$ cat config.mk
export PLATFORM = asap7
export DESIGN_NAME = lab2_proc_mem_port_arbiter
export DESIGN_NICKNAME = d
export VERILOG_FILES = /design/src/rtl/lab2_proc_mem_port_arbiter_pkg.sv /design/src/rtl/lab2_proc_mem_port_arbiter_chk.sv /design/src/rtl/lab2_proc_mem_port_arbiter_tagq.sv /design/src/rtl/lab2_proc_mem_port_arbiter.sv
export SDC_FILE = /design/constraint.sdc
export NUM_CORES = 1
export LEC_CHECK = 0
export ABC_CLOCK_PERIOD_IN_PS = 765
export BUFFER_PORTS_ARGS = -buffer_cell BUFx4_ASAP7_75t_R
export CORE_AREA = 1 1 12.2 12.4
export CORNER = WC
export CTS_BUF_LIST = BUFx8_ASAP7_75t_R
export CTS_CLUSTER_SIZE = 8
export DETAILED_ROUTE_END_ITERATION = 12
export DIE_AREA = 0 0 13.2 13.4
export HOLD_SLACK_MARGIN = 8.0
export PLACE_DENSITY = 0.77
export SLEW_MARGIN = 20
export SYNTH_ARGS = -nofsm -noshare
export SYNTH_HDL_FRONTEND = slang
export SYNTH_SLANG_ARGS = --single-unit
$ cat constraint.sdc
# times in ps, capacitances in fF
create_clock -name clk -period 765 [get_ports clk]
set_clock_uncertainty 10 [all_clocks]
set_input_delay 0 -clock clk [delete_from_list [all_inputs] [get_ports clk]]
set_output_delay 0 -clock clk [all_outputs]
set_load 10 [all_outputs]
$ cat src/rtl/lab2_proc_mem_port_arbiter_pkg.sv
// Shared definitions for the processor memory-port arbiter: requester ids
// and the 4B memory request/response message layouts.
package lab2_proc_mem_port_arbiter_pkg;

    localparam logic ARB_PORT_DMEM = 1'b0;
    localparam logic ARB_PORT_IMEM = 1'b1;

    localparam int unsigned MEM_REQ_4B_W  = 77;
    localparam int unsigned MEM_RESP_4B_W = 47;

    typedef struct packed {
        logic [2:0]  typ;
        logic [7:0]  opaque;
        logic [31:0] addr;
        logic [1:0]  len;
        logic [31:0] data;
    } mem_req_4b_t;

    typedef struct packed {
        logic [2:0]  typ;
        logic [7:0]  opaque;
        logic [1:0]  test;
        logic [1:0]  len;
        logic [31:0] data;
    } mem_resp_4b_t;

endpackage

$ cat src/rtl/lab2_proc_mem_port_arbiter_chk.sv
// Protocol checks for the arbiter: no memory response without an
// outstanding request, and never two requesters accepted at once.
module lab2_proc_mem_port_arbiter_chk
(
    input logic clk,
    input logic reset,
    input logic mem_resp_val,
    input logic fifo_empty,
    input logic req0_rdy,
    input logic req1_rdy
);

    resp_needs_tag_a: assert property (@(posedge clk) disable iff (reset)
        !(mem_resp_val && fifo_empty));

    single_accept_a: assert property (@(posedge clk) disable iff (reset)
        !(req0_rdy && req1_rdy));

endmodule

$ cat src/rtl/lab2_proc_mem_port_arbiter_tagq.sv
// In-order FIFO of requester ids for requests issued to memory but not yet
// answered; the head tells the response path where to steer.
module lab2_proc_mem_port_arbiter_tagq
    import lab2_proc_mem_port_arbiter_pkg::*;
#(
    parameter int unsigned p_depth = 4
)
(
    input  logic clk,
    input  logic reset,
    input  logic enq_val_i,
    input  logic enq_id_i,
    input  logic deq_val_i,
    output logic full_o,
    output logic empty_o,
    output logic head_id_o
);

    localparam int unsigned PTR_W = (p_depth > 1) ? $clog2(p_depth) : 1;
    localparam int unsigned CNT_W = $clog2(p_depth + 1);

    logic [p_depth-1:0] ids_q, ids_d;
    logic [PTR_W-1:0]   wr_ptr_q, wr_ptr_d;
    logic [PTR_W-1:0]   rd_ptr_q, rd_ptr_d;
    logic [CNT_W-1:0]   cnt_q, cnt_d;
    logic               enq_fire_s;
    logic               deq_fire_s;

    function automatic logic [PTR_W-1:0] ptr_inc(input logic [PTR_W-1:0] ptr);
        logic [PTR_W-1:0] nxt;
        if (ptr == PTR_W'(p_depth - 1)) begin
            nxt = {PTR_W{1'b0}};
        end else begin
            nxt = ptr + PTR_W'(1);
        end
        return nxt;
    endfunction

    assign full_o     = (cnt_q == CNT_W'(p_depth));
    assign empty_o    = (cnt_q == {CNT_W{1'b0}});
    assign head_id_o  = ids_q[rd_ptr_q];
    // A full queue never accepts, even when a pop happens in the same cycle.
    assign enq_fire_s = enq_val_i & ~full_o;
    assign deq_fire_s = deq_val_i & ~empty_o;

    // Next-state for storage, pointers and occupancy.
    always_comb begin
        ids_d    = ids_q;
        wr_ptr_d = wr_ptr_q;
        rd_ptr_d = rd_ptr_q;
        cnt_d    = cnt_q;
        if (enq_fire_s) begin
            ids_d[wr_ptr_q] = enq_id_i;
            wr_ptr_d        = ptr_inc(wr_ptr_q);
        end else begin
            wr_ptr_d = wr_ptr_q;
        end
        if (deq_fire_s) begin
            rd_ptr_d = ptr_inc(rd_ptr_q);
        end else begin
            rd_ptr_d = rd_ptr_q;
        end
        case ({enq_fire_s, deq_fire_s})
            2'b10:   cnt_d = cnt_q + CNT_W'(1);
            2'b01:   cnt_d = cnt_q - CNT_W'(1);
            default: cnt_d = cnt_q;
        endcase
    end

    // Queue state registers.
    always_ff @(posedge clk) begin
        if (reset) begin
            ids_q    <= {p_depth{1'b0}};
            wr_ptr_q <= {PTR_W{1'b0}};
            rd_ptr_q <= {PTR_W{1'b0}};
            cnt_q    <= {CNT_W{1'b0}};
        end else begin
            ids_q    <= ids_d;
            wr_ptr_q <= wr_ptr_d;
            rd_ptr_q <= rd_ptr_d;
            cnt_q    <= cnt_d;
        end
    end

endmodule

$ cat src/rtl/lab2_proc_mem_port_arbiter.sv
// Round-robin arbiter sharing one memory port between dmem (port 0) and
// imem (port 1); responses are steered back using an in-order id FIFO.
module lab2_proc_mem_port_arbiter
    import lab2_proc_mem_port_arbiter_pkg::*;
#(
    parameter int unsigned p_max_inflight = 4
)
(
    input  logic         clk,
    input  logic         reset,

    input  mem_req_4b_t  req0_msg,
    input  logic         req0_val,
    output logic         req0_rdy,
    input  mem_req_4b_t  req1_msg,
    input  logic         req1_val,
    output logic         req1_rdy,

    output mem_req_4b_t  mem_req_msg,
    output logic         mem_req_val,
    input  logic         mem_req_rdy,
    input  mem_resp_4b_t mem_resp_msg,
    input  logic         mem_resp_val,
    output logic         mem_resp_rdy,

    output mem_resp_4b_t resp0_msg,
    output logic         resp0_val,
    input  logic         resp0_rdy,
    output mem_resp_4b_t resp1_msg,
    output logic         resp1_val,
    input  logic         resp1_rdy
);

    logic rr_ptr_q, rr_ptr_d;
    logic grant_s;
    logic any_val_s;
    logic act_s;
    logic can_issue_s;
    logic req_fire_s;
    logic resp_fire_s;
    logic head_rdy_s;
    logic fifo_full_s;
    logic fifo_empty_s;
    logic head_id_s;

    assign act_s       = ~reset;
    assign any_val_s   = req0_val | req1_val;
    assign can_issue_s = act_s & ~fifo_full_s;

    // Grant selection: priority port on contention, otherwise the lone requester.
    always_comb begin
        grant_s = ARB_PORT_DMEM;
        if (req0_val && req1_val) begin
            grant_s = rr_ptr_q;
        end else if (req1_val) begin
            grant_s = ARB_PORT_IMEM;
        end else begin
            grant_s = ARB_PORT_DMEM;
        end
    end

    assign mem_req_msg = (grant_s == ARB_PORT_IMEM) ? req1_msg : req0_msg;
    assign mem_req_val = any_val_s & can_issue_s;
    assign req0_rdy    = (grant_s == ARB_PORT_DMEM) & can_issue_s & mem_req_rdy;
    assign req1_rdy    = (grant_s == ARB_PORT_IMEM) & can_issue_s & mem_req_rdy;
    assign req_fire_s  = mem_req_val & mem_req_rdy;

    // The port that just won yields priority to the other one.
    always_comb begin
        rr_ptr_d = rr_ptr_q;
        if (req_fire_s) begin
            rr_ptr_d = ~grant_s;
        end else begin
            rr_ptr_d = rr_ptr_q;
        end
    end

    // Round-robin priority register.
    always_ff @(posedge clk) begin
        if (reset) begin
            rr_ptr_q <= ARB_PORT_DMEM;
        end else begin
            rr_ptr_q <= rr_ptr_d;
        end
    end

    assign head_rdy_s   = (head_id_s == ARB_PORT_IMEM) ? resp1_rdy : resp0_rdy;
    assign mem_resp_rdy = act_s & ~fifo_empty_s & head_rdy_s;
    assign resp_fire_s  = mem_resp_val & mem_resp_rdy;

    assign resp0_msg = mem_resp_msg;
    assign resp1_msg = mem_resp_msg;
    assign resp0_val = act_s & mem_resp_val & ~fifo_empty_s & (head_id_s == ARB_PORT_DMEM);
    assign resp1_val = act_s & mem_resp_val & ~fifo_empty_s & (head_id_s == ARB_PORT_IMEM);

    lab2_proc_mem_port_arbiter_tagq #(
        .p_depth   (p_max_inflight)
    ) u_tagq (
        .clk       (clk),
        .reset     (reset),
        .enq_val_i (req_fire_s),
        .enq_id_i  (grant_s),
        .deq_val_i (resp_fire_s),
        .full_o    (fifo_full_s),
        .empty_o   (fifo_empty_s),
        .head_id_o (head_id_s)
    );

    lab2_proc_mem_port_arbiter_chk u_chk (
        .clk          (clk),
        .reset        (reset),
        .mem_resp_val (mem_resp_val),
        .fifo_empty   (fifo_empty_s),
        .req0_rdy     (req0_rdy),
        .req1_rdy     (req1_rdy)
    );

endmodule

==> results of run 1 <==
## per-layer routing
metal | up-vias | global-route usage [%] | routed length [um]
M1 | 1474 | - | -
M2 | 1845 | 17.7 | 435
M3 | 571 | 17.6 | 613
M4 | 271 | 11.3 | 389
M5 | 2 | 6.56 | 210
M6 | 0 | 0 | 0
M7 | - | 0 | 0
## logic make-up after synthesis
logic type                after synthesis  synth area share, %
buffers and inverters                 129                 27.3
and+or+nand+nor                       111                 29.7
AOI/OAI and AO/OA                     107                 31.0
DFF                                    12                 10.4
xor gates and xnor gates                3                 1.56
## stage by stage
step | power (uW) | std cells
5_1_grt | 162 | 632
3_5_place_dp | 111 | 575
6_report | 159 | 632
2_1_floorplan | 105 | 362
3_3_place_gp | 111 | 575
4_1_cts | 159 | 630
## synthesized netlist by cell type (4+ instances only)
master and n:
BUFx2_ASAP7_75t_R 111, AO21x1_ASAP7_75t_R 84, AND2x2_ASAP7_75t_R 83, DFFHQNx1_ASAP7_75t_R 12
INVx1_ASAP7_75t_R 11, AND3x1_ASAP7_75t_R 7, OA211x2_ASAP7_75t_R 6, AOI21x1_ASAP7_75t_R 5
NAND2x1_ASAP7_75t_R 5, OR3x1_ASAP7_75t_R 5, BUFx3_ASAP7_75t_R 4
## final cells by class
class                   instances  area (um2)  area share, %
well taps                      82        2.39           4.16
clock buffers                   4       0.700           1.22
repair buffers                300        29.3           50.9
flip-flops and latches         12        3.50           6.09
inverters                      13       0.598           1.04
multi-input cells             221        21.0           36.6
## power groups by stage
| stage | clock (uW) | sequential [uW] | combinational, uW |
|---|---|---|---|
| finish | 19.2 | 16.6 | 123 |
| global route | 19.8 | 16.6 | 126 |
| CTS | 19.3 | 16.6 | 123 |
| detailed placement | 0 | 17.0 | 94.1 |
| floorplan | 0 | 16.9 | 88.6 |
| global placement | 0 | 17.0 | 93.6 |
## placed cells by master, fill, tap and decap left out, drive strengths merged
cell type and n:
AO211 2, DFFHQN 12, NAND2 7, AO21 84
INV 13, OAI21 2, AOI21 5, AND2 84
BUF 304, OR2 1, OR5 1, OA211 6
OR3 6, OR4 3, AOI211 3, AND4 1
AO221 2, OA21 3, AND3 8, XNOR2 3
## repair_timing
| item | 4_1_cts | 5_1_grt |
|---|---|---|
| resized for setup | 0 | 0 |
| hold buffers | 51 | 0 |
| setup endpoints to repair | 0 | 0 |
| hold endpoints to repair | 101 | 0 |
## how the worst min path moves through the flow
stage / from / to / slack (ps) / depth (start not counted)
global placement: mem_resp_msg[17] / resp0_msg[17] / -10 / 0
finish: reset / rr_ptr_q / 31 / 5
detailed placement: mem_resp_msg[17] / resp0_msg[17] / -10 / 0
global route: reset / rr_ptr_q / 33 / 5
floorplan: reset / u_tagq.wr_ptr_q[0] / -19 / 1
CTS: reset / rr_ptr_q / 29 / 5
## state kept, by name, indices dropped and copies added (netlist names)
register	flops
u_tagq.wr_ptr_q	2
rr_ptr_q	1
u_tagq.ids_q	4
u_tagq.rd_ptr_q	2
u_tagq.cnt_q	3
## worst max-delay path, stage by stage, from the launching register on
cell                  delay, ps
DFFHQNx1_ASAP7_75t_R         87
AO21x2_ASAP7_75t_R           92
BUFx3_ASAP7_75t_R           117
AO21x1_ASAP7_75t_R           61
BUFx4_ASAP7_75t_R            55
==> results by stage, run 1 <==
Outcome:
- The run finished with clean final reports.

Place:
- Summing all placed instances gives a cell area of 52.6 um2.
- The setup slack after placement is 329 ps.
- The count of input and output buffers is 244.
- The HPWL reported at the end of detailed placement is 1320 um.
- The routability-driven placement congestion ratio is 0.608.

Clock tree:
- The clock root buffer is BUFx8_ASAP7_75t_R.
- The number of buffers between clock root and the deepest sink is 2.
- The clock-pin slew on the worst setup and hold paths is 18 ps.
- TritonCTS built the clock tree.
- The number of sinks on the clock net is 12.
- At the later pin of the worst-skew pair, clock insertion delay measures 61 ps.
- The number of buffers inserted during clock tree synthesis is 3.
- CTS built an H-tree with a depth of 1.
- The post-CTS setup buffer count is 0.

Global route:
- The first global-routing pass estimated 2340 um of wire.
- The number of global-route vias before repair is 4044.
- The total congestion overflow after global routing is 0.
- Entering global routing, the biggest net connects 54 pins.
- The total track usage is 10.6%.

Critical path:
- The worst setup path is captured at a primary output.
- Data on the critical path is required at its endpoint by 755 ps.
- In this run the critical register-to-register path is captured at u_tagq.ids_q[0].
- The number of cell instances on the worst register-to-register path is 4.
- The launching element of the worst setup path is rr_ptr_q.
- The worst setup path is launched from a flip-flop.
- The setup check on the worst reg-to-reg path leaves a slack of 336 ps.
- The last element of the critical path is mem_req_msg[52].
- Of all nets on the critical path, the largest fanout is 53.
- The critical path is of the reg2out type.
- The data arrival time of the critical path is 504 ps.
- The startpoint of the lowest-slack register-to-register path is rr_ptr_q.

Final layout:
- Compared with the post-synthesis result, the final layout area differs by 70.6%.
- The final core utilization is 46.7%.
- The number of antenna diodes is 0.
- The fraction of final layout cells with drive strength greater than 1 is 74.2%.
- The fill cell total of the finished layout is 618.
- In the final design database the tool counted 760 nets.
- The total non-filler cell area in the finished layout is 57.5 um2.

STA:
- Headroom to the max-slew limit came out at 32.2%.
- Counting I/O delays and the setup requirement, the final critical path takes 514 ps.
- Setup violations remaining at the end of the flow were counted as 0.
- At the pin with the least slew margin, the transition time is 217 ps.
- The worst path meets setup with 251 ps of slack.
- The number of pins with negative max-slew slack in the final report is 0.
- Setup repair after global routing left no endpoint under its margin.
- The count of final hold-check violations is 0.
- The final critical path takes up 67.2% of the cycle.
- For the final routed database, the setup TNS stands at 0 ps.
- Hold timing on the final database bottoms out at a slack of 31.0 ps.
- Derived from the worst setup path, the maximum achievable clock frequency is 1950 MHz.

Route:
- The post-detailed-route DRC marker count is 0.
- After detailed routing, the total wire length is 1650 um.
- The iteration-0 DRC count of the detailed router is 63.
- For this block, the via count after detailed routing is 4163.
- The post-detailed-route wirelength per cell is 2.61 um.
- The count of TritonRoute iterations in the first routing pass is 4.
- The detail route stage leaves a number of antenna-violating nets equal to 0.
- After detailed routing, the number of vias per cell comes to 6.59.

Yosys:
- The Yosys warning count is 1.
- Sorting the synthesized cells by area gives the leading types as BUFx2_ASAP7_75t_R, AO21x1_ASAP7_75t_R, AND2x2_ASAP7_75t_R.
- Synthesis produced a netlist with a net count of 571.
- The area fraction of the dominant cell type after synthesis is 24.0%.
- Summing every instance area after synthesis gives 33.7 um2.
- Each instance of the synthesized netlist takes up on average 0.0930 um2.
- The gate count of the mapped netlist is 362.
- The count of different cell masters after synthesis is 28.
- For this run, asynchronously set or reset flops after synthesis account for 0%.
- The most used flip-flop cell after synthesis is DFFHQNx1_ASAP7_75t_R.
- The proportion of synthesized chip area in sequential cells is 10.4%.
- The leading area contributor after synthesis is BUFx2_ASAP7_75t_R.
- The synthesized design contains 12 register bits.

Die:
- Row generation in the floorplan step produced 41 rows.
- Once the floorplan was initialized, standard cells occupied 27.4% of the core.
- The area of the placeable core is 123 um2.
- In this run the horizontal extent of the chip is 13.2 um.
- For this design the top-level I/O count stands at 386.
- The die area is 177 um2.
- The height of the die is 13.4 um.

Pwr:
- Net switching is 52.9% of the power.
- The power density normalized to cell area is 2770 nW/um2.
- The internal portion of the total power is 74.1 uW.
- The clock share of power is 12.1%.
- Sequential cells burn 10.4% of the power.
- In this run the static leakage power is 0.856 uW.
- The total net switching power is 84.2 uW.
- The relative contribution of combinational cells to total power is 77.5%.
- IR analysis of the VDD net gives a maximum drop of 0.00186 V.

Worst hold path:
- The worst hold path belongs to the class in2reg.

Flow run:
- The number of violations of the max-capacitance limit is 0.
Note: power is estimated with default switching activity, not from simulation.
==> run 2, diff against run 1 <==
ABC_CLOCK_PERIOD_IN_PS = 524   (was 765)
clock period = 524 ps   (was 765 ps; I/O delays follow)
==> results by stage, run 2 (synthesis results as in run 1) <==
Pwr:
- The peak supply drop is 0.00278 V.
- The overall power of the completed layout is 231 uW.
- The power density normalized to cell area is 4040 nW/um2.
- The leakage power is 0.845 uW.

Global route:
- The number of global-route vias before repair is 3987.
- Global routing used 10.4% of the available tracks.
- Entering global routing, the biggest net connects 47 pins.
- The first global-routing pass estimated 2310 um of wire.
- The total congestion overflow after global routing is 0.

Clock tree:
- For the worst-skew pair, the clock arrives at the later sink with an insertion delay of 61 ps.
- TritonCTS built the clock tree.
- Clock-pin slew was measured on the worst setup and hold paths at 18 ps.
- The clock root buffer is BUFx8_ASAP7_75t_R.
- The number of sinks on the clock net is 12.
- Gates resized during post-CTS repair numbered 0.
- The count of H-tree levels built during CTS is 1.
- The number of buffers between clock root and the deepest sink is 2.
- In this run, CTS created clock tree buffers numbering 3.

Die:
- The height of the die is 13.4 um.
- The die width is 13.2 um.
- The starting utilization of the core area is 27.4%.
- The total area inside the core boundary comes to 123 um2.
- The die area is 177 um2.
- The floorplan row count is 41.
- The number of placed I/O pins is 386.

Final layout:
- u_tagq.ids_q holds more flip-flops than any other register.
- The library cell used most frequently in the layout, excluding fill and tap cells, is BUFx4_ASAP7_75t_R.
- The number of flip-flops in the largest register is 4.
- The final core utilization is 46.4%.
- The fraction of final layout cells with drive strength greater than 1 is 74.1%.
- From synthesis to final layout, the design area changed by 69.5%.
- The largest registers in the layout are u_tagq.ids_q (4), u_tagq.cnt_q (3).
- The number of antenna diodes is 0.
- In the layout the commonest cells are BUFx4_ASAP7_75t_R, AND2x2_ASAP7_75t_R, AO21x1_ASAP7_75t_R, BUFx2_ASAP7_75t_R, DFFHQNx1_ASAP7_75t_R.
- The net total in the final layout is 758.

STA:
- Summed over all failing endpoints, the final setup total negative slack is 0 ps.
- Headroom to the max-slew limit came out at 41.0%.
- For this run, the top clock speed supported by timing is 2230 MHz.
- The post-route clock period utilization is 85.7%.
- The slew of the pin with the lowest slew margin is 189 ps.
- The number of pins with negative max-slew slack in the final report was 0.
- The clock period could shrink to 449 ps.
- Setup repair after global routing left no endpoint under its margin.
- Setup violations remaining at the end of the flow were counted as 0.
- The count of final hold-check violations is 0.

Route:
- The iteration-0 DRC count of the detailed router is 39.
- The first TritonRoute pass finished after 3 iterations.
- The final layout contains routed wiring with a total length of 1610 um.
- After detailed routing, the number of vias per cell comes to 6.53.
- The post-detailed-route wirelength per cell is 2.55 um.
- The number of routed nets with antenna violations is 0.
- In the routed design, unresolved DRC markers number 0.
- The total via count after detailed routing is 4111.

Critical path:
- The worst reg2reg path endpoint is u_tagq.cnt_q[1].
- The worst setup path is launched from a flip-flop.
- The startpoint of the lowest-slack register-to-register path is u_tagq.cnt_q[0].
- Counting cells, the worst reg-to-reg path comes to 6.
- The required time at the worst-slack endpoint is 514 ps.
- Of all nets on the critical path, the largest fanout is 42.
- Setup slack on the worst reg-to-reg path comes out at 111 ps.
- By startpoint and endpoint, the worst setup path is classified as reg2out.
- The launching element of the worst setup path is rr_ptr_q.
- The critical path capture point type is a primary output.
- Data arrives at the worst endpoint at 439 ps.

Place:
- The count of buffers added on input and output ports is 244.
- The HPWL reported at the end of detailed placement is 1320 um.
- Routability-driven placement finished with a final weighted congestion of 0.599.

Flow run:
- The number of violations of the max-capacitance limit is 0.

Worst hold path:
- The worst-case hold path end point is u_tagq.ids_q[2].
- The worst min-delay path class is in2reg.
- The hold path startpoint is reset.
- The worst hold path was traced through 4 stages.

Outcome:
- The run finished with clean final reports.
-- run 2: cell types whose count changed in the layout (fill, tap and decap cells not counted) --
cell,before,now
BUFx2_ASAP7_75t_R,53,52
BUFx10_ASAP7_75t_R,2,0
BUFx5_ASAP7_75t_R,0,1
-- run 2: power breakdown --
| part | internal (uW) | leakage (uW) | switching, uW |
|---|---|---|---|
| clock | 20.1 | 0.0132 | 7.53 |
| combinational | 64.5 | 0.801 | 113 |
| sequential | 22.9 | 0.0310 | 1.24 |
-- run 2: worst max path at each step --
stage | endpoint | slack (ps) | depth (start not counted)
after detailed placement | u_tagq.cnt_q[1] | 107 | 6
after global placement | u_tagq.cnt_q[1] | 113 | 6
after global routing | mem_req_msg[43] | 61 | 4
after floorplan | u_tagq.ids_q[3] | 122 | 8
final | mem_req_msg[43] | 75 | 4
after CTS | mem_req_msg[43] | 76 | 4
-- run 2: final cells by class --
cell class | instances | area (um2)
clock buffers | 4 | 0.700
repair buffers | 298 | 28.9
well taps | 82 | 2.39
multi-input cells | 221 | 21.0
flip-flops and latches | 12 | 3.50
fillers | 615 | 66.0
inverters | 13 | 0.598
-- run 2: through the flow --
step / hold slack (ps) / instances / cell area [um2] / worst slack [ps]
finish: 19.7 / 630 / 57.1 / 75.1
detailed placement: -9.70 / 576 / 52.8 / 107
global placement: -9.70 / 576 / 52.8 / 113
CTS: 20.3 / 630 / 57.1 / 76.2
floorplan: -18.7 / 362 / 33.7 / 122
global route: 23.4 / 630 / 57.1 / 61.3
-- run 2: timing repair --
item / in CTS / in global routing
hold buffers: 50 / 0
setup buffers: 0 / 0
hold endpoints to repair: 101 / 0
-- run 2: routing by layer --
metal	GRT usage [%]	vias to the layer above	wire, um
M4	11.3	243	380
M1	-	1469	-
M3	17.0	545	601
M2	17.6	1854	425
M5	6.37	0	200
M7	0	-	0
M6	0	0	0
-- run 2: worst max-delay path: stages (launching register included) --
cell,delay (ps)
DFFHQNx1_ASAP7_75t_R,89
AO21x2_ASAP7_75t_R,83
BUFx5_ASAP7_75t_R,92
AO21x1_ASAP7_75t_R,47
BUFx4_ASAP7_75t_R,54
==> run 3, diff against run 2 <==
CORE_AREA = default   (was 1 1 12.2 12.4)
CORE_ASPECT_RATIO = 1.25   (was default)
CORE_UTILIZATION = 25   (was default)
DIE_AREA = default   (was 0 0 13.2 13.4)
PLACE_DENSITY = 0.73   (was 0.77)
==> results by stage, run 3 (synthesis results as in run 1) <==
Route:
- Detailed routing placed a total of 327 um of wire on M4.
- The count of TritonRoute iterations in the first routing pass is 3.
- After detailed routing, the average wire length per cell comes to 2.40 um.
- The detail route stage leaves a number of antenna-violating nets equal to 0.
- The amount of wire on M3 after detailed routing is 608 um.
- The number of vias per cell after detailed routing is 6.25.
- The iteration-0 DRC count of the detailed router is 69.
- The total via count after detailed routing is 4005.
- The routed design has 1540 um of wire.
- For this block, wires on M2 add up to 387 um.
- For this run, design rule violations remaining after detail routing come to 0.

Critical path:
- The biggest fanout along the worst timing path is 37.
- Walking the worst path, the cells encountered are AOI21x1 > BUFx2 > AND2x2 > AO21x1 > BUFx4.
- The worst setup path is launched from a flip-flop.
- The maximum cell stage delay along the critical path is 98 ps.
- The required time at the worst-slack endpoint is 514 ps.
- The number of buffer and inverter instances along the worst setup path is 2.
- STA classifies the critical path endpoint as a primary output.
- The gate family responsible for the most delay along the worst path is buffers and inverters.
- The critical path is of the reg2out type.
- The slowest stage cell on the critical path is BUFx2_ASAP7_75t_R.
- Data arrives at the worst endpoint at 435 ps.

STA:
- Derived from the worst setup path, the maximum achievable clock frequency is 2250 MHz.
- Summed over all failing endpoints, the final setup total negative slack is 0 ps.
- The worst pin sits at a relative slew slack of 36.8%.
- The count of endpoints failing setup in the final report is 0.
- For the pin with the worst max-slew slack, the measured transition is 202 ps.
- The count of final hold-check violations is 0.
- Dividing the final minimum period by the clock period gives 84.8%.
- Setup repair after global routing left no endpoint under its margin.
- The final critical delay including setup and external delays is 445 ps.
- The number of pins with negative max-slew slack in the final report is 0.

Clock tree:
- The clock reaches the later pin of the worst-skew pair after 61 ps.
- The number of sinks on the clock net is 12.
- The number of buffers inserted during clock tree synthesis is 3.
- In this run the clock root is driven by a BUFx8_ASAP7_75t_R.
- The clock tree from TritonCTS is built.
- The number of buffers between clock root and the deepest sink is 2.
- In this run the number of H-tree levels came out at 1.
- Clock-pin slew was measured on the worst setup and hold paths at 18 ps.
- After clock tree synthesis, the repair step resized 0 gates.

Final layout:
- The total non-filler cell area in the finished layout is 57.3 um2.
- The number of flip-flops in the largest register is 4.
- Cells with a size suffix above 1 make up 74.0% of the layout.
- Relative to the synthesized area, the layout overhead comes to 70.3%.
- The library cell used most frequently in the layout, excluding fill and tap cells, is BUFx4_ASAP7_75t_R.
- For this run, the share of the core covered by cells in the final layout is 43.8%.
- The post-layout instance count excluding filler cells is 641.
- The library cells used most frequently in the layout, excluding fill and tap cells, are BUFx4_ASAP7_75t_R, AND2x2_ASAP7_75t_R, AO21x1_ASAP7_75t_R, BUFx2_ASAP7_75t_R, DFFHQNx1_ASAP7_75t_R.
- For this run, the post-layout net count is 757.
- The largest registers in the layout are u_tagq.ids_q (4), u_tagq.cnt_q (3).
- Ranked by flip-flop count, first place goes to u_tagq.ids_q.
- The number of antenna diodes is 0.

Global route:
- The number of global-route vias before repair came to 3987.
- The total congestion overflow after global routing is 0.
- The total track usage is 9.24%.
- Entering global routing, the biggest net connects 46 pins.
- The wire length of the first global-routing pass is 2160 um.

Pwr:
- The total net switching power is 122 uW.
- The relative contribution of combinational cells to total power is 77.2%.
- The power share of the sequential group is 10.5%.
- The peak supply drop is 0.00128 V.
- The clock share of power is 12.3%.
- The power density normalized to cell area is 4020 nW/um2.
- The internal power consumption is 107 uW.
- The overall power of the completed layout is 231 uW.
- The leakage power is 0.843 uW.
- Net switching is 53.0% of the power.

Die:
- The die covers 185 um2.
- In this run the core area contains 47 standard-cell rows.
- Once the floorplan was initialized, standard cells occupied 25.7% of the core.
- The floorplan step set the die height to 15.0 um.
- 386 I/O pins were placed.
- The die width is 12.4 um.
- The total area inside the core boundary comes to 131 um2.

Worst hold path:
- The worst min-delay path class is in2reg.

Place:
- The HPWL reported at the end of detailed placement is 1230 um.
- Including well taps, the total number of placed cells is 588.
- The count of input and output buffers is 244.
- Once placement finished, the instance area stood at 53.1 um2.
- The routability-driven placement congestion ratio is 0.552.

Flow run:
- Across the run, the number of max-cap violations was 0.

Outcome:
- The flow ran to the end, and the final reports show no timing, DRC or antenna violations.
## run 3: changes by cell type in the layout (fill, tap and decap cells not counted), sizes merged
cell | previous run | this run
BUF | 302 | 301
## run 3: metal layers
metal / share of wire [%] / track usage [%]
M2: 25 / 14.8
M4: 21 / 7.54
M3: 40 / 16.9
M7: 0 / 0
M6: 0 / 0
M5: 14 / 6.75
## run 3: layout make-up
class,count,area [um2]
fillers,647,73.5
repair buffers,297,28.8
multi-input cells,221,21.0
flip-flops and latches,12,3.50
well taps,94,2.74
clock buffers,4,0.700
inverters,13,0.598
## run 3: worst paths after layout
| path | from | endpoint | slack, ps | cells after the start |
|---|---|---|---|---|
| min reg2reg | rr_ptr_q | rr_ptr_q | 103 | 2 |
| max | rr_ptr_q | mem_req_msg[28] | 79 | 5 |
| max reg2reg | u_tagq.cnt_q[0] | u_tagq.cnt_q[2] | 106 | 6 |
| min | reset | u_tagq.wr_ptr_q[0] | 8 | 4 |
## run 3: per-stage QoR
stage	hold WS, ps	worst slack, ps
floorplan	-18.7	122
global route	10.1	58.5
CTS	8.30	80.9
detailed placement	-9.70	107
finish	8.45	79.5
global placement	-9.70	113
## run 3: power groups by stage
stage / Combinational (uW) / Clock (uW) / Sequential (uW)
after global placement: 136 / 0 / 24.8
after detailed placement: 137 / 0 / 24.8
after CTS: 179 / 28.5 / 24.2
after floorplan: 129 / 0 / 24.7
final: 178 / 28.4 / 24.2
after global routing: 182 / 29.2 / 24.3
## run 3: what timing repair did
item	4_1_cts	5_1_grt
hold endpoints to repair	101	0
setup buffers	0	0
setup endpoints to repair	0	0
hold buffers	49	0
## run 3: worst register-to-register path, stage by stage, from the launching register on
cell and delay (ps):
DFFHQNx1_ASAP7_75t_R 106, NAND2x2_ASAP7_75t_R 41, OA211x2_ASAP7_75t_R 68, NAND2x2_ASAP7_75t_R 31, OR5x1_ASAP7_75t_R 87, AOI21x1_ASAP7_75t_R 24, OA21x2_ASAP7_75t_R 35
